[config.mk]
export PLATFORM = asap7
export DESIGN_NAME = uart_serial_bridge
export DESIGN_NICKNAME = d
export VERILOG_FILES = /design/src/rtl/uart_serial_bridge.sv
export SDC_FILE = /design/constraint.sdc
export NUM_CORES = 1
export LEC_CHECK = 0
export BUFFER_PORTS_ARGS = -buffer_cell BUFx4_ASAP7_75t_R
export CAP_MARGIN = 20
export CORE_MARGIN = 0.75
export CORE_UTILIZATION = 45
export CORNER = TC
export DETAILED_ROUTE_END_ITERATION = 8
export HOLD_SLACK_MARGIN = 5.0
export MAX_ROUTING_LAYER = M5
export PLACE_DENSITY = 0.61
export SLEW_MARGIN = 20
export SYNTH_ARGS = -nofsm -noshare
export SYNTH_HDL_FRONTEND = slang
export SYNTH_SLANG_ARGS = --single-unit
[constraint.sdc]
# times in ps, capacitances in fF
create_clock -name clock -period 290 [get_ports clock]
set_clock_uncertainty 5 [all_clocks]
set_input_delay 29 -clock clock [delete_from_list [all_inputs] [get_ports clock]]
set_output_delay 29 -clock clock [all_outputs]
set_load 0.5 [all_outputs]
[src/rtl/uart_serial_bridge.sv]
// uart_serial_bridge
// Bridges the processor's byte-wide serial handshake to an 8N1 UART line pair.
// TX: write strobe -> TX FIFO -> shifter on uart_txd (back-to-back frames).
// RX: 2-flop synchroniser -> mid-bit sampler -> show-ahead RX FIFO.
// Every output is driven straight from a flop.

module uart_serial_bridge #(
    parameter int CLKS_PER_BIT = 434,
    parameter int FIFO_DEPTH   = 4
) (
    input  logic       clock,
    input  logic       reset,
    input  logic [7:0] cpu_tx_data,
    input  logic       cpu_tx_wren,
    output logic       cpu_tx_ready,
    output logic [7:0] cpu_rx_data,
    output logic       cpu_rx_valid,
    input  logic       cpu_rx_rden,
    input  logic       uart_rxd,
    output logic       uart_txd,
    output logic       rx_overrun,
    output logic       rx_frame_error
);

    localparam int PTR_W = (FIFO_DEPTH > 1) ? $clog2(FIFO_DEPTH) : 1;
    localparam int CNT_W = PTR_W + 1;
    localparam int CLK_W = $clog2(CLKS_PER_BIT);

    localparam logic [CNT_W-1:0] FULL_CNT  = CNT_W'(FIFO_DEPTH);
    localparam logic [CNT_W-1:0] ZERO_CNT  = {CNT_W{1'b0}};
    localparam logic [CNT_W-1:0] ONE_CNT   = CNT_W'(1);
    localparam logic [PTR_W-1:0] ZERO_PTR  = {PTR_W{1'b0}};
    localparam logic [PTR_W-1:0] ONE_PTR   = PTR_W'(1);
    localparam logic [CLK_W-1:0] ZERO_CLK  = {CLK_W{1'b0}};
    localparam logic [CLK_W-1:0] ONE_CLK   = CLK_W'(1);
    localparam logic [CLK_W-1:0] BIT_LAST  = CLK_W'(CLKS_PER_BIT - 1);
    localparam logic [CLK_W-1:0] HALF_LAST = CLK_W'((CLKS_PER_BIT / 2) - 1);

    typedef enum logic [1:0] {
        TX_IDLE  = 2'd0,
        TX_START = 2'd1,
        TX_DATA  = 2'd2,
        TX_STOP  = 2'd3
    } tx_state_t;

    typedef enum logic [2:0] {
        RX_IDLE      = 3'd0,
        RX_START     = 3'd1,
        RX_DATA      = 3'd2,
        RX_STOP      = 3'd3,
        RX_WAIT_HIGH = 3'd4
    } rx_state_t;

    // ------------------------------------------------------------------
    // TX FIFO
    // ------------------------------------------------------------------
    logic [7:0]       tx_mem_r [FIFO_DEPTH];
    logic [PTR_W-1:0] tx_wr_ptr_r;
    logic [PTR_W-1:0] tx_rd_ptr_r;
    logic [CNT_W-1:0] tx_count_r;
    logic [CNT_W-1:0] tx_count_next_s;
    logic             tx_ready_r;
    logic             tx_push_s;
    logic             tx_pop_s;

    assign tx_push_s = cpu_tx_wren & tx_ready_r;

    // Occupancy update: simultaneous push and pop leave the count alone.
    always_comb begin
        tx_count_next_s = tx_count_r;
        case ({tx_push_s, tx_pop_s})
            2'b10:   tx_count_next_s = tx_count_r + ONE_CNT;
            2'b01:   tx_count_next_s = tx_count_r - ONE_CNT;
            default: tx_count_next_s = tx_count_r;
        endcase
    end

    // TX FIFO storage, pointers, count and registered ready flag.
    always_ff @(posedge clock or negedge reset) begin
        if (!reset) begin
            for (int i = 0; i < FIFO_DEPTH; i++) begin
                tx_mem_r[i] <= 8'h00;
            end
            tx_wr_ptr_r <= ZERO_PTR;
            tx_rd_ptr_r <= ZERO_PTR;
            tx_count_r  <= ZERO_CNT;
            tx_ready_r  <= 1'b1;
        end else begin
            if (tx_push_s) begin
                tx_mem_r[tx_wr_ptr_r] <= cpu_tx_data;
                tx_wr_ptr_r           <= tx_wr_ptr_r + ONE_PTR;
            end
            if (tx_pop_s) begin
                tx_rd_ptr_r <= tx_rd_ptr_r + ONE_PTR;
            end
            tx_count_r <= tx_count_next_s;
            tx_ready_r <= (tx_count_next_s != FULL_CNT);
        end
    end

    // ------------------------------------------------------------------
    // TX FSM
    // ------------------------------------------------------------------
    tx_state_t        tx_state_r;
    tx_state_t        tx_state_next_s;
    logic [CLK_W-1:0] tx_clk_r;
    logic [CLK_W-1:0] tx_clk_next_s;
    logic [2:0]       tx_bit_r;
    logic [2:0]       tx_bit_next_s;
    logic [7:0]       tx_shift_r;
    logic [7:0]       tx_shift_next_s;
    logic             txd_r;
    logic             txd_next_s;
    logic             tx_fifo_has_data_s;

    assign tx_fifo_has_data_s = (tx_count_r != ZERO_CNT);

    // TX next-state: pops the FIFO head into the shifter from IDLE or at STOP end.
    always_comb begin
        tx_state_next_s = tx_state_r;
        tx_clk_next_s   = tx_clk_r + ONE_CLK;
        tx_bit_next_s   = tx_bit_r;
        tx_shift_next_s = tx_shift_r;
        tx_pop_s        = 1'b0;
        case (tx_state_r)
            TX_IDLE: begin
                tx_clk_next_s = ZERO_CLK;
                if (tx_fifo_has_data_s) begin
                    tx_pop_s        = 1'b1;
                    tx_shift_next_s = tx_mem_r[tx_rd_ptr_r];
                    tx_state_next_s = TX_START;
                end else begin
                    tx_state_next_s = TX_IDLE;
                end
            end
            TX_START: begin
                if (tx_clk_r == BIT_LAST) begin
                    tx_clk_next_s   = ZERO_CLK;
                    tx_bit_next_s   = 3'd0;
                    tx_state_next_s = TX_DATA;
                end else begin
                    tx_state_next_s = TX_START;
                end
            end
            TX_DATA: begin
                if (tx_clk_r == BIT_LAST) begin
                    tx_clk_next_s   = ZERO_CLK;
                    tx_shift_next_s = {1'b0, tx_shift_r[7:1]};
                    if (tx_bit_r == 3'd7) begin
                        tx_state_next_s = TX_STOP;
                    end else begin
                        tx_bit_next_s = tx_bit_r + 3'd1;
                    end
                end else begin
                    tx_state_next_s = TX_DATA;
                end
            end
            TX_STOP: begin
                if (tx_clk_r == BIT_LAST) begin
                    tx_clk_next_s = ZERO_CLK;
                    // Chain straight into the next frame when more data waits.
                    if (tx_fifo_has_data_s) begin
                        tx_pop_s        = 1'b1;
                        tx_shift_next_s = tx_mem_r[tx_rd_ptr_r];
                        tx_state_next_s = TX_START;
                    end else begin
                        tx_state_next_s = TX_IDLE;
                    end
                end else begin
                    tx_state_next_s = TX_STOP;
                end
            end
            default: begin
                tx_clk_next_s   = ZERO_CLK;
                tx_state_next_s = TX_IDLE;
            end
        endcase
    end

    // Line level follows the state being entered so uart_txd is a plain flop.
    always_comb begin
        txd_next_s = 1'b1;
        case (tx_state_next_s)
            TX_START: txd_next_s = 1'b0;
            TX_DATA:  txd_next_s = tx_shift_next_s[0];
            default:  txd_next_s = 1'b1;
        endcase
    end

    // TX FSM state, counters, shifter and line register.
    always_ff @(posedge clock or negedge reset) begin
        if (!reset) begin
            tx_state_r <= TX_IDLE;
            tx_clk_r   <= ZERO_CLK;
            tx_bit_r   <= 3'd0;
            tx_shift_r <= 8'h00;
            txd_r      <= 1'b1;
        end else begin
            tx_state_r <= tx_state_next_s;
            tx_clk_r   <= tx_clk_next_s;
            tx_bit_r   <= tx_bit_next_s;
            tx_shift_r <= tx_shift_next_s;
            txd_r      <= txd_next_s;
        end
    end

    // ------------------------------------------------------------------
    // RX synchroniser
    // ------------------------------------------------------------------
    logic rx_sync1_r;
    logic rx_sync2_r;
    logic rx_line_s;

    // Two-flop synchroniser for the asynchronous receive line (idles high).
    always_ff @(posedge clock or negedge reset) begin
        if (!reset) begin
            rx_sync1_r <= 1'b1;
            rx_sync2_r <= 1'b1;
        end else begin
            rx_sync1_r <= uart_rxd;
            rx_sync2_r <= rx_sync1_r;
        end
    end

    assign rx_line_s = rx_sync2_r;

    // ------------------------------------------------------------------
    // RX FSM
    // ------------------------------------------------------------------
    rx_state_t        rx_state_r;
    rx_state_t        rx_state_next_s;
    logic [CLK_W-1:0] rx_clk_r;
    logic [CLK_W-1:0] rx_clk_next_s;
    logic [2:0]       rx_bit_r;
    logic [2:0]       rx_bit_next_s;
    logic [7:0]       rx_shift_r;
    logic [7:0]       rx_shift_next_s;
    logic             rx_push_s;
    logic             rx_pop_s;
    logic             rx_full_s;
    logic             rx_frame_error_r;
    logic             rx_frame_error_next_s;
    logic             rx_overrun_r;
    logic             rx_overrun_set_s;
    logic [CNT_W-1:0] rx_count_r;

    // A pop in the same cycle frees a slot, so a full FIFO can still accept.
    assign rx_pop_s  = cpu_rx_rden & (rx_count_r != ZERO_CNT);
    assign rx_full_s = (rx_count_r == FULL_CNT) & ~rx_pop_s;

    // RX next-state: half-bit start check, then one sample per bit period.
    always_comb begin
        rx_state_next_s       = rx_state_r;
        rx_clk_next_s         = rx_clk_r + ONE_CLK;
        rx_bit_next_s         = rx_bit_r;
        rx_shift_next_s       = rx_shift_r;
        rx_push_s             = 1'b0;
        rx_frame_error_next_s = 1'b0;
        rx_overrun_set_s      = 1'b0;
        case (rx_state_r)
            RX_IDLE: begin
                rx_clk_next_s = ZERO_CLK;
                if (!rx_line_s) begin
                    rx_state_next_s = RX_START;
                end else begin
                    rx_state_next_s = RX_IDLE;
                end
            end
            RX_START: begin
                if (rx_clk_r == HALF_LAST) begin
                    rx_clk_next_s = ZERO_CLK;
                    // A line already back high mid start bit is a glitch.
                    if (rx_line_s) begin
                        rx_state_next_s = RX_IDLE;
                    end else begin
                        rx_bit_next_s   = 3'd0;
                        rx_state_next_s = RX_DATA;
                    end
                end else begin
                    rx_state_next_s = RX_START;
                end
            end
            RX_DATA: begin
                if (rx_clk_r == BIT_LAST) begin
                    rx_clk_next_s   = ZERO_CLK;
                    rx_shift_next_s = {rx_line_s, rx_shift_r[7:1]};
                    if (rx_bit_r == 3'd7) begin
                        rx_state_next_s = RX_STOP;
                    end else begin
                        rx_bit_next_s = rx_bit_r + 3'd1;
                    end
                end else begin
                    rx_state_next_s = RX_DATA;
                end
            end
            RX_STOP: begin
                if (rx_clk_r == BIT_LAST) begin
                    rx_clk_next_s = ZERO_CLK;
                    if (rx_line_s) begin
                        rx_state_next_s = RX_IDLE;
                        if (rx_full_s) begin
                            rx_overrun_set_s = 1'b1;
                        end else begin
                            rx_push_s = 1'b1;
                        end
                    end else begin
                        rx_frame_error_next_s = 1'b1;
                        rx_state_next_s       = RX_WAIT_HIGH;
                    end
                end else begin
                    rx_state_next_s = RX_STOP;
                end
            end
            RX_WAIT_HIGH: begin
                rx_clk_next_s = ZERO_CLK;
                if (rx_line_s) begin
                    rx_state_next_s = RX_IDLE;
                end else begin
                    rx_state_next_s = RX_WAIT_HIGH;
                end
            end
            default: begin
                rx_clk_next_s   = ZERO_CLK;
                rx_state_next_s = RX_IDLE;
            end
        endcase
    end

    // RX FSM state, counters, shifter and status flags.
    always_ff @(posedge clock or negedge reset) begin
        if (!reset) begin
            rx_state_r       <= RX_IDLE;
            rx_clk_r         <= ZERO_CLK;
            rx_bit_r         <= 3'd0;
            rx_shift_r       <= 8'h00;
            rx_frame_error_r <= 1'b0;
            rx_overrun_r     <= 1'b0;
        end else begin
            rx_state_r       <= rx_state_next_s;
            rx_clk_r         <= rx_clk_next_s;
            rx_bit_r         <= rx_bit_next_s;
            rx_shift_r       <= rx_shift_next_s;
            rx_frame_error_r <= rx_frame_error_next_s;
            rx_overrun_r     <= rx_overrun_r | rx_overrun_set_s;
        end
    end

    // ------------------------------------------------------------------
    // RX FIFO (show-ahead)
    // ------------------------------------------------------------------
    logic [7:0]       rx_mem_r [FIFO_DEPTH];
    logic [PTR_W-1:0] rx_wr_ptr_r;
    logic [PTR_W-1:0] rx_rd_ptr_r;
    logic [PTR_W-1:0] rx_rd_ptr_next_s;
    logic [CNT_W-1:0] rx_count_next_s;
    logic             rx_valid_r;
    logic [7:0]       rx_data_r;
    logic [7:0]       rx_data_next_s;
    logic             rx_head_bypass_s;

    // RX occupancy and read pointer after this cycle's push/pop.
    always_comb begin
        rx_count_next_s  = rx_count_r;
        rx_rd_ptr_next_s = rx_rd_ptr_r;
        case ({rx_push_s, rx_pop_s})
            2'b10:   rx_count_next_s = rx_count_r + ONE_CNT;
            2'b01:   rx_count_next_s = rx_count_r - ONE_CNT;
            default: rx_count_next_s = rx_count_r;
        endcase
        if (rx_pop_s) begin
            rx_rd_ptr_next_s = rx_rd_ptr_r + ONE_PTR;
        end else begin
            rx_rd_ptr_next_s = rx_rd_ptr_r;
        end
    end

    // The pushed byte becomes the head when nothing older remains after the pop.
    assign rx_head_bypass_s = rx_push_s &
                              ((rx_count_r == ZERO_CNT) |
                               ((rx_count_r == ONE_CNT) & rx_pop_s));

    // Next head value; holds the last byte once the FIFO drains.
    always_comb begin
        rx_data_next_s = rx_data_r;
        if (rx_head_bypass_s) begin
            rx_data_next_s = rx_shift_r;
        end else if (rx_count_next_s != ZERO_CNT) begin
            rx_data_next_s = rx_mem_r[rx_rd_ptr_next_s];
        end else begin
            rx_data_next_s = rx_data_r;
        end
    end

    // RX FIFO storage, pointers, count and registered head/valid outputs.
    always_ff @(posedge clock or negedge reset) begin
        if (!reset) begin
            for (int i = 0; i < FIFO_DEPTH; i++) begin
                rx_mem_r[i] <= 8'h00;
            end
            rx_wr_ptr_r <= ZERO_PTR;
            rx_rd_ptr_r <= ZERO_PTR;
            rx_count_r  <= ZERO_CNT;
            rx_valid_r  <= 1'b0;
            rx_data_r   <= 8'h00;
        end else begin
            if (rx_push_s) begin
                rx_mem_r[rx_wr_ptr_r] <= rx_shift_r;
                rx_wr_ptr_r           <= rx_wr_ptr_r + ONE_PTR;
            end
            rx_rd_ptr_r <= rx_rd_ptr_next_s;
            rx_count_r  <= rx_count_next_s;
            rx_valid_r  <= (rx_count_next_s != ZERO_CNT);
            rx_data_r   <= rx_data_next_s;
        end
    end

    assign cpu_tx_ready   = tx_ready_r;
    assign uart_txd       = txd_r;
    assign cpu_rx_data    = rx_data_r;
    assign cpu_rx_valid   = rx_valid_r;
    assign rx_overrun     = rx_overrun_r;
    assign rx_frame_error = rx_frame_error_r;

endmodule

==> impl_metrics.csv, run 1 <==
group,metric,value,unit
worst_setup_path,r2r_slack,-32,ps
worst_setup_path,crit-reg2reg-launch,"rx_clk_r[0]$_DFF_PN0_",
timing,final.min_clock_period,322,ps
power,p_seq_share,35.4,%
power,power_frac_comb,36.0,%
power,clockPowerShare,28.6,%
timing,hold_violations,0,
worst_setup_path,worst_path_largest_cell_delay,71,ps
cts,clock_sinks,138,
final_layout,syn_to_final_growth,25.2,%
route,drtAntennaViolNets,0,
logic_synthesis,yosysWarnings,1,
worst_setup_path,crit_path_end_kind,"flop",
floorplanning,die_area,292,um2
floorplanning,die_y,17.1,um
logic_synthesis,synth_seq_cells,138,
power,p_sw,0.656,mW
logic_synthesis,syn-instance-count,737,
global_routing,overflow,0,
final_layout,final_util,57.2,%
status,violations,"setup timing",
placement,dp_hpwl,1.51,mm
logic_synthesis,syn_area,109,um2
worst_setup_path,cp_cell_sequence,"OR4x1 -> OR5x1 -> BUFx3 -> OR3x1 -> NOR2x1 -> BUFx6f -> AOI21x1",
route,dr.pass1.iters,4,
route,wl_m2,881,um
route,vias_per_cell,6.81,
global_routing,grt_max_degree,49,
cts,clk_path_buf_depth,2,
route,first_iter_violations,243,
final_layout,nets,1034,
timing,final-setup-viol-count,55,
worst_setup_path,cp.arrival,392,ps
route,routed_wl,2.20,mm
cts,clockRootBuffer,"BUFx4",
timing,worst_pin_slew,230,ps
worst_setup_path,startpoint,"rx_clk_r[0]$_DFF_PN0_",
final_layout,layout-drive-gt1-share,35.2,%
placement,placedCellCount,1053,
cts,numCtsBuffers,17,
worst_setup_path,path_buf_inv,2,
flow_run,cap_violations,0,
floorplanning,core,239,um2
worst_setup_path,criticalPathCategory,"flop to flop",
logic_synthesis,yosysSeqAreaShare,47.9,%
route,drc,0,
final_layout,final_cell_mix,"DFFASRHQNx1, TIEHIx1, BUFx3, INVx1, NAND2x1",
route,wl_per_cell,1.92,um
worst_hold_path,hold_class,"input port to flop",
final_layout,n_fill_cell,1264,
final_layout,diodes,0,
worst_setup_path,ff2ff_path_depth,7,
timing,slew_headroom,28.0,%
power,sw_frac_of_total,34.1,%
worst_setup_path,worstSetupStartpointType,"flop",
placement,numPortBuffers,25,
final_layout,final_cells,1148,
floorplanning,initial_core_util,45.7,%
logic_synthesis,postSynthAreaPerCell,0.148,um2
timing,post-route-period-util,111,%
cts,clock_latency,86,ps
worst_setup_path,r2r_end,"rx_mem_r[4]$_DFFE_PN0P_",
global_routing,grt_first_pass_wirelength,3.63,mm
worst_setup_path,crit_cells,7,
global_routing,grt_pass1_vias,7396,
route,dr_wl_m4,133,um
floorplanning,rows,57,
placement,place_area,126,um2
status,outcome,"complete, but fails checks",
timing,slew_violations,0,
route,dr_wl_m3,1.16,mm
power,p_int,1.27,mW
logic_synthesis,netlist-cell-type-count,37,
power,cellLeakagePower,119,nW
timing,layout_setup_ws,-32.5,ps
worst_setup_path,crit_end,"rx_mem_r[4]$_DFFE_PN0P_",
cts,cts_tree,"built",
worst_setup_path,cp_top_family,"simple AND/OR/NAND/NOR gates",
route,via_count,7821,
floorplanning,die_w,17.1,um
floorplanning,num_io_pins,26,
power,p_per_area,14100,nW/um2
power,max-vdd-ir-drop,6.64,mV
final_layout,fin_area,137,um2
worst_setup_path,worstPathRequired,359,ps
cts,clkSlewWorstSetupHoldPaths,16,ps
worst_setup_path,critPathMaxFanout,8,
cts,cts_max_level,4,
placement,place_congestion,0.597,
power,total_power,1.93,mW
worst_setup_path,cpMaxStageDelayCell,"DFFASRHQNx1",
timing,rsz0062_at_grt,"yes",
global_routing,grt_usage,12.6,%
timing,fmax,3.10,GHz
## registers in the layout, indices dropped and copies added (netlist names), 8 cells and up
signal,count
rx_mem_r,32
tx_mem_r,32
rx_clk_r,9
tx_clk_r,9
cpu_rx_data,8
rx_shift_r,8
tx_shift_r,8
## per-layer routing
layer | vias up | part of all wire [%] | global-route usage, %
M1 | 2952 | - | -
M2 | 4492 | 40 | 23.4
M3 | 342 | 53 | 20.2
M4 | 35 | 6.0 | 1.56
M5 | 0 | 1.4 | 2.16
M6 | 0 | 0 | -
M7 | - | 0 | -
## synthesized netlist by cell type
cell | instances | area, um2
NOR3x1 | 1 | 0.160
INVx11 | 1 | 0.190
OR5x1 | 4 | 0.467
OR3x1 | 34 | 2.97
BUFx2 | 36 | 2.62
OR2x4 | 1 | 0.117
OA21x2 | 29 | 2.96
AND5x1 | 4 | 0.467
AOI211x1 | 10 | 1.75
BUFx6f | 3 | 0.437
OR4x1 | 5 | 0.510
AO32x1 | 2 | 0.233
AND3x1 | 55 | 4.81
XOR2x2 | 4 | 0.642
NOR2x1 | 24 | 2.10
AOI21x1 | 58 | 6.77
OA211x2 | 25 | 2.92
XNOR2x2 | 13 | 2.08
INVx2 | 1 | 0.0583
AND4x1 | 14 | 1.43
TIEHIx1 | 1 | 0.0437
INVx1 | 72 | 3.15
AO31x2 | 1 | 0.233
AO21x2 | 1 | 0.102
BUFx3 | 4 | 0.350
OA31x2 | 1 | 0.219
OR2x2 | 9 | 0.787
NAND3x1 | 1 | 0.160
BUFx12f | 1 | 0.262
AND4x2 | 1 | 0.117
AND2x2 | 59 | 5.16
AO21x1 | 36 | 3.15
NAND2x1 | 62 | 5.42
AO221x1 | 7 | 1.02
AOI221x1 | 10 | 2.04
OAI21x1 | 9 | 1.05
DFFASRHQNx1 | 138 | 52.3
## timing repair
item | 4_1_cts | 5_1_grt
hold buffers | 35 | 6
cloned | 0 | 0
endpoints found under the setup margin | 58 | 76
gates resized for setup | 7 | 10
setup buffers | 14 | 8
endpoints found under the hold margin | 87 | 13
pin swaps | 20 | 23
## worst min-delay path by stage
stage | from | end | slack (ps) | cells past startpoint
floorplan | reset | cpu_tx_ready$_DFF_PN1_ | -3 | 0
global placement | uart_rxd | rx_sync1_r$_DFF_PN1_ | 37 | 1
detailed placement | uart_rxd | rx_sync1_r$_DFF_PN1_ | 37 | 1
CTS | cpu_tx_data[1] | tx_mem_r[25]$_DFFE_PN0P_ | 5 | 4
global route | uart_rxd | rx_sync1_r$_DFF_PN1_ | 11 | 5
finish | cpu_rx_rden | rx_count_r[2]$_DFF_PN0_ | 13 | 5
## cell type report
class,count,area (um2),area share (%)
clock buffers,21,4.05,2.96
clock inverters,11,1.22,0.895
inverters,74,3.44,2.51
multi-input cells,480,50.7,37.1
flip-flops and latches,138,52.3,38.2
well taps,114,3.32,2.43
tie cells,138,6.04,4.41
repair buffers,172,15.7,11.5
## power groups by stage
| stage | Combinational (mW) | Sequential (mW) | Clock, mW |
|---|---|---|---|
| 3_5_place_dp | 0.660 | 0.694 | 0 |
| 5_1_grt | 0.732 | 0.689 | 0.573 |
| 4_1_cts | 0.690 | 0.684 | 0.556 |
| 3_3_place_gp | 0.651 | 0.693 | 0 |
| 6_report | 0.693 | 0.683 | 0.551 |
| 2_1_floorplan | 0.523 | 0.691 | 0 |
## tightest hold or removal path, delay by kind of cell
| kind | cells | cell delay [ps] |
|---|---|---|
| AOI/OAI and AO/OA | 1 | 13 |
| buffers and inverters | 4 | 74 |
## metrics by stage
step           hold slack (ps)  setup WS, ps  setup TNS, ps
6_report                  13.1         -32.5          -1156
3_3_place_gp              36.6         -27.8          -1045
2_1_floorplan            -2.67         -34.9          -1194
3_5_place_dp              36.7         -32.2          -1233
5_1_grt                   10.9         -40.0          -1663
4_1_cts                   5.17         -29.1          -1082
## cell families (layout without fill, tap and decap cells)
kind of cell / Yosys count / after routing / synth area share (%)
AOI/OAI and AO/OA: 189 / 189 / 20.5
and+or+nand+nor: 274 / 274 / 22.6
buffers and inverters: 118 / 278 / 6.47
DFF: 138 / 138 / 47.9
xor gates and xnor gates: 17 / 17 / 2.49
other: 1 / 138 / 0.0400
Note: power is estimated with default switching activity, not from simulation.
==> inputs of run 2 (changes only) <==
--- a/config.mk
+++ b/config.mk
@@ -5,15 +5,16 @@
 export SDC_FILE = /design/constraint.sdc
 export NUM_CORES = 1
 export LEC_CHECK = 0
+export ABC_AREA = 1
 export BUFFER_PORTS_ARGS = -buffer_cell BUFx4_ASAP7_75t_R
 export CAP_MARGIN = 20
 export CORE_MARGIN = 0.75
-export CORE_UTILIZATION = 45
+export CORE_UTILIZATION = 52
 export CORNER = TC
 export DETAILED_ROUTE_END_ITERATION = 8
 export HOLD_SLACK_MARGIN = 5.0
 export MAX_ROUTING_LAYER = M5
-export PLACE_DENSITY = 0.61
+export PLACE_DENSITY = 0.69
 export SLEW_MARGIN = 20
 export SYNTH_ARGS = -nofsm -noshare
 export SYNTH_HDL_FRONTEND = slang
==> run 2 against run 1 <==
The run still ends with setup timing unresolved. Critical path type unchanged. First-iteration DRC count is 28% lower. Non-clock buffer count is 19 higher. Die area is 6.6% lower. Critical path depth is 4 higher. Worst hold slack worse by 5.5 ps.
==> impl_metrics.csv, run 2 <==
group,metric,value,unit
status,outcome,"complete, but fails checks",
status,violations,"setup timing",
final_layout,final_cell_mix,"DFFASRHQNx1, TIEHIx1, AO21x1, INVx1, NOR2x1",
final_layout,layout-drive-gt1-share,32.2,%
cts,clock_latency,86,ps
worst_setup_path,critPathMaxFanout,8,
final_layout,largestRegisters,"rx_mem_r: 32 flops, tx_mem_r: 32 flops",
placement,place_congestion,0.600,
cts,clockRootBuffer,"BUFx4",
floorplanning,initial_core_util,52.7,%
cts,numCtsBuffers,17,
power,max-vdd-ir-drop,7.44,mV
worst_setup_path,r2r_end,"cpu_rx_data[5]$_DFFE_PN0P_",
cts,cts_tree,"built",
worst_setup_path,cp_cell_sequence,"BUFx3 -> NAND3x1 -> NOR2x1 -> NAND3x2 -> OAI21x1 -> BUFx3 -> AOI21x1 -> NOR2x1 -> NAND2x2 -> OAI21x1 -> NAND2x2",
worst_setup_path,cp_top_family,"simple AND/OR/NAND/NOR gates",
logic_synthesis,yosys-top-cells-count,"DFFASRHQNx1, INVx1, AO21x1, NOR2x1, NAND2x1",
logic_synthesis,synth_ff_type,"DFFASRHQNx1",
logic_synthesis,syn-instance-count,846,
logic_synthesis,synthTopCellsByArea,"DFFASRHQNx1, AO21x1, NOR2x1, NAND2x1, INVx1",
logic_synthesis,netlist-cell-type-count,36,
worst_hold_path,min-delay-start,"cpu_tx_data[0]",
logic_synthesis,syn_area,117,um2
timing,slew_violations,0,
global_routing,grt_max_degree,35,
placement,dp_hpwl,1.49,mm
final_layout,nets,1176,
logic_synthesis,synth_seq_cells,138,
logic_synthesis,postSynthAreaPerCell,0.138,um2
final_layout,final_util,67.5,%
global_routing,grt_pass1_vias,7474,
timing,final.min_clock_period,327,ps
timing,rsz0062_at_grt,"yes",
floorplanning,die_y,16.5,um
logic_synthesis,yosysSeqAreaShare,44.7,%
logic_synthesis,synth_most_common_cell,"DFFASRHQNx1",
power,p_per_area,14600,nW/um2
route,wl_per_cell,1.67,um
power,cellLeakagePower,131,nW
worst_setup_path,cp.arrival,387,ps
route,via_count,8136,
timing,post-route-period-util,113,%
floorplanning,core,222,um2
timing,final-setup-viol-count,43,
route,routed_wl,2.14,mm
logic_synthesis,async_reset_ff_share,100,%
worst_setup_path,criticalPathCategory,"flop to flop",
logic_synthesis,synth_top_area_share,44.7,%
timing,tns,-1031,ps
cts,clk_path_buf_depth,2,
logic_synthesis,yosysWarnings,1,
worst_hold_path,hold_class,"input port to flop",
cts,cts_max_level,4,
route,drc,0,
timing,fmax,3.06,GHz
worst_setup_path,worstPathRequired,350,ps
floorplanning,num_io_pins,26,
global_routing,grt_first_pass_wirelength,3.56,mm
route,dr.pass1.iters,3,
worst_setup_path,crit_path_end_kind,"flop",
global_routing,overflow,0,
timing,worst_pin_slew,169,ps
final_layout,syn_to_final_growth,28.0,%
route,drtAntennaViolNets,0,
timing,hold-worst-slack,7.68,ps
worst_hold_path,hold_end,"tx_mem_r[16]$_DFFE_PN0P_",
flow_run,cap_violations,0,
timing,layout_setup_ws,-37.0,ps
timing,hold_violations,0,
logic_synthesis,synth_largest_area_cell,"DFFASRHQNx1",
cts,clock_sinks,138,
cts,clkSlewWorstSetupHoldPaths,17,ps
worst_setup_path,cpMaxStageDelayCell,"DFFASRHQNx1",
route,vias_per_cell,6.33,
worst_setup_path,worstSetupStartpointType,"flop",
worst_setup_path,crit-reg2reg-launch,"rx_clk_r[2]$_DFF_PN0_",
worst_setup_path,worst_path_largest_cell_delay,65,ps
timing,slew_headroom,47.3,%
floorplanning,die_area,273,um2
worst_setup_path,r2r_slack,-37,ps
worst_setup_path,ff2ff_path_depth,11,
global_routing,grt_usage,13.3,%
placement,numPortBuffers,25,
worst_hold_path,min_path_cells,4,
worst_setup_path,path_buf_inv,2,
route,first_iter_violations,174,
final_layout,diodes,0,
floorplanning,die_w,16.5,um
floorplanning,rows,55,
-- run 2: through the flow --
step | instances | setup WS, ps | area [um2] | power [mW]
floorplan | 983 | -35.4 | 124 | 1.45
CTS | 1272 | -35.7 | 147 | 2.19
global placement | 1191 | -33.7 | 136 | 1.61
finish | 1286 | -37.0 | 150 | 2.18
global route | 1286 | -52.3 | 150 | 2.26
detailed placement | 1191 | -39.0 | 136 | 1.61
-- run 2: layout make-up --
type / instances / area, um2
Multi-Input combinational cell: 550 / 58.0
Tap cell: 110 / 3.21
Timing Repair inverter: 1 / 0.102
Clock buffer: 17 / 3.37
Clock inverter: 15 / 2.65
Inverter: 126 / 5.93
Tie cell: 138 / 6.04
Timing Repair Buffer: 191 / 18.3
Fill cell: 1154 / 72.1
Sequential cell: 138 / 52.3
-- run 2: worst max-delay path by stage --
stage	startpoint	endpoint	cells past startpoint
2_1_floorplan	rx_count_r[0]$_DFF_PN0_	cpu_rx_data[0]$_DFFE_PN0P_	12
3_3_place_gp	rx_clk_r[7]$_DFF_PN0_	cpu_rx_data[1]$_DFFE_PN0P_	10
3_5_place_dp	rx_clk_r[4]$_DFF_PN0_	cpu_rx_data[1]$_DFFE_PN0P_	11
4_1_cts	rx_clk_r[4]$_DFF_PN0_	cpu_rx_data[5]$_DFFE_PN0P_	10
5_1_grt	rx_clk_r[4]$_DFF_PN0_	cpu_rx_data[1]$_DFFE_PN0P_	11
6_report	rx_clk_r[2]$_DFF_PN0_	cpu_rx_data[5]$_DFFE_PN0P_	11
-- run 2: timing repair --
action                                 CTS  global route
setup buffers                            8            12
pin swaps                               11            27
gates resized for setup                 34            26
setup endpoints to repair               45            51
gates cloned                             7             0
endpoints found under the hold margin   70             5
hold buffers                            35             4
-- run 2: worst min-delay path, stage by stage --
cell and delay, ps:
BUFx2 15, BUFx4 24, BUFx2 22, AO21x1 22
-- run 2: per-layer routing --
metal	share of wire, %	vias to the layer above	wire, um	track usage, %
M1	-	3201	-	-
M4	7.4	37	158	1.91
M2	41	4528	875	25.6
M3	50	370	1080	20.6
M7	0	-	0	-
M5	1.4	0	30	1.91
M6	0	0	0	-
-- run 2: power breakdown --
| group | switching, mW | internal, mW | leakage, nW |
|---|---|---|---|
| Clock | 0.272 | 0.274 | 7.05 |
| Sequential | 0.0688 | 0.600 | 23.3 |
| Combinational | 0.525 | 0.443 | 101 |
| Total | 0.866 | 1.32 | 131 |
-- run 2: cells by family after synthesis --
logic type / count (synthesis) / synth area share, %
and+or+nand+nor: 313 / 26.9
DFF: 138 / 44.7
xor gates and xnor gates: 12 / 1.66
AOI/OAI and AO/OA: 224 / 19.4
other: 1 / 0.0373
buffers and inverters: 158 / 7.41
==> inputs of run 3 (changes only) <==
==> constraint.sdc (replaced) <==
# times in ps, capacitances in fF
create_clock -name clock -period 290 [get_ports clock]
set_clock_uncertainty 5 [all_clocks]
set_input_delay 14.5 -clock clock [delete_from_list [all_inputs] [get_ports clock]]
set_output_delay 14.5 -clock clock [all_outputs]
set_load 0.5 [all_outputs]
==> run 3 against run 2 <==
Non-clock buffer count increased by 7. Worst hold slack better by 2.0 ps. Setup slack worse by 4.3 ps. Fmax fell by 1.3%. Highest routed layer unchanged. Final cell count is 0.54% higher. Design area is 0.76% higher. Clock-buffer cell count grew 2. Sequential share of layout area fell by 0.26 points. The run still ends with setup timing unresolved.
==> impl_metrics.csv, run 3 (synthesis results as in run 2) <==
group,metric,value,unit
timing,hold_violations,0,
route,via_count,8042,
worst_setup_path,worstPathRequired,349,ps
cts,cts_max_level,4,
floorplanning,core,222,um2
final_layout,nets,1183,
placement,dp_hpwl,1.46,mm
timing,layout_setup_ws,-41.2,ps
route,first_iter_violations,140,
power,max-vdd-ir-drop,6.33,mV
floorplanning,num_io_pins,26,
timing,slew_violations,0,
timing,final.min_clock_period,331,ps
power,total_power,2.23,mW
status,outcome,"complete, but fails checks",
timing,final-setup-viol-count,44,
route,routed_wl,2.12,mm
power,p_sw,0.870,mW
worst_setup_path,cp_cell_sequence,"AND2x4 -> AO21x2 -> INVx2 -> OAI21x1 -> BUFx3 -> AOI21x1 -> NOR2x1 -> NAND2x2 -> OAI21x1 -> NAND2x2",
worst_setup_path,cpMaxStageDelayCell,"DFFASRHQNx1",
floorplanning,rows,55,
timing,fmax,3.02,GHz
route,wl_per_cell,1.64,um
final_layout,syn_to_final_growth,29.0,%
worst_setup_path,cp.arrival,390,ps
global_routing,grt_pass1_vias,7481,
floorplanning,initial_core_util,52.7,%
cts,clkSlewWorstSetupHoldPaths,17,ps
timing,worst_pin_slew,73.0,ps
global_routing,grt_usage,13.3,%
cts,clock_latency,86,ps
route,dr.pass1.iters,4,
floorplanning,die_area,273,um2
power,p_per_area,14700,nW/um2
power,cellLeakagePower,132,nW
route,vias_per_cell,6.22,
final_layout,final_util,68.0,%
worst_setup_path,criticalPathCategory,"flop to flop",
status,violations,"setup timing",
cts,numCtsBuffers,17,
power,p_seq_share,30.1,%
final_layout,largestRegisters,"rx_mem_r: 32 flops, tx_mem_r: 32 flops",
final_layout,diodes,0,
cts,cts_tree,"built",
final_layout,n_fill_cell,1180,
power,sw_frac_of_total,39.1,%
route,drtAntennaViolNets,0,
cts,clockRootBuffer,"BUFx4",
cts,clk_path_buf_depth,2,
floorplanning,die_w,16.5,um
floorplanning,die_y,16.5,um
final_layout,final_cell_mix,"DFFASRHQNx1, TIEHIx1, AO21x1, INVx1, NOR2x1",
worst_setup_path,worstSetupStartpointType,"flop",
worst_setup_path,worst_path_largest_cell_delay,75,ps
power,clockPowerShare,25.7,%
timing,slew_headroom,77.2,%
global_routing,grt_first_pass_wirelength,3.55,mm
global_routing,grt_max_degree,53,
final_layout,layout-drive-gt1-share,32.1,%
timing,rsz0062_at_grt,"yes",
route,drc,0,
worst_setup_path,crit_path_end_kind,"flop",
flow_run,cap_violations,0,
placement,place_congestion,0.616,
worst_hold_path,hold_class,"input port to flop",
power,power_frac_comb,44.3,%
global_routing,overflow,0,
timing,post-route-period-util,114,%
cts,clock_sinks,138,
worst_setup_path,critPathMaxFanout,8,
placement,numPortBuffers,25,
power,p_int,1.36,mW
-- run 3: power by group through the flow --
stage          clock (mW)  combinational, mW  sequential (mW)
6_report            0.571              0.985            0.669
5_1_grt             0.596               1.04            0.675
4_1_cts             0.577              0.982            0.670
3_5_place_dp            0              0.930            0.680
3_3_place_gp            0              0.923            0.681
2_1_floorplan           0              0.782            0.672
-- run 3: cell type report --
type	instances	area (um2)	area share [%]
Tap cell	110	3.21	2.12
Clock buffer	19	3.78	2.50
Multi-Input combinational cell	550	57.7	38.2
Clock inverter	13	2.76	1.82
Timing Repair inverter	1	0.102	0.0675
Tie cell	138	6.04	3.99
Timing Repair Buffer	198	19.3	12.7
Sequential cell	138	52.3	34.6
Inverter	126	5.95	3.94
-- run 3: routing by layer --
| layer | track usage [%] | vias to the layer above | wire [um] |
|---|---|---|---|
| M5 | 1.85 | 0 | 28 |
| M3 | 20.4 | 303 | 1090 |
| M1 | - | 3215 | - |
| M6 | - | 0 | 0 |
| M7 | - | - | 0 |
| M4 | 2.10 | 32 | 134 |
| M2 | 25.6 | 4492 | 874 |
-- run 3: worst paths after layout --
check / depth (start not counted) / startpoint / end / slack [ps]
max: 10 / rx_count_r[0]$_DFF_PN0_ / cpu_rx_data[3]$_DFFE_PN0P_ / -41
min: 5 / cpu_tx_data[1] / tx_mem_r[1]$_DFFE_PN0P_ / 10
max reg2reg: 10 / rx_count_r[0]$_DFF_PN0_ / cpu_rx_data[3]$_DFFE_PN0P_ / -41
min reg2reg: 1 / rx_sync1_r$_DFF_PN1_ / rx_line_s$_DFF_PN1_ / 43
max in group asynchronous: 8 / reset / uart_txd$_DFF_PN1_ / 144
min in group asynchronous: 6 / reset / tx_clk_r[4]$_DFF_PN0_ / 17
-- run 3: per-stage QoR --
stage               std cells  TNS (ps)  area (um2)  worst slack [ps]  hold slack (ps)
floorplan                 983      -544         124             -35.4            -17.2
global placement         1189      -843         136             -38.0             22.2
detailed placement       1189      -852         136             -40.9             22.2
CTS                      1281      -943         149             -42.1             5.11
global route             1293     -1609         151             -56.0             6.54
finish                   1293     -1098         151             -41.2             9.71
-- run 3: critical path: cells and delay by family (launching register included) --
family                 cells  cell delay (ps)
flip-flops                 1               75
AO/OA/AOI/OAI              4               91
AND/OR/NAND/NOR            4               96
buffers and inverters      2               42
-- run 3: what timing repair did --
item	in CTS	in global routing
hold buffers	47	7
pin swaps	17	17
setup buffers	7	2
gates cloned	6	1
setup endpoints to repair	46	47
endpoints found under the hold margin	99	11
gates resized for setup	30	23
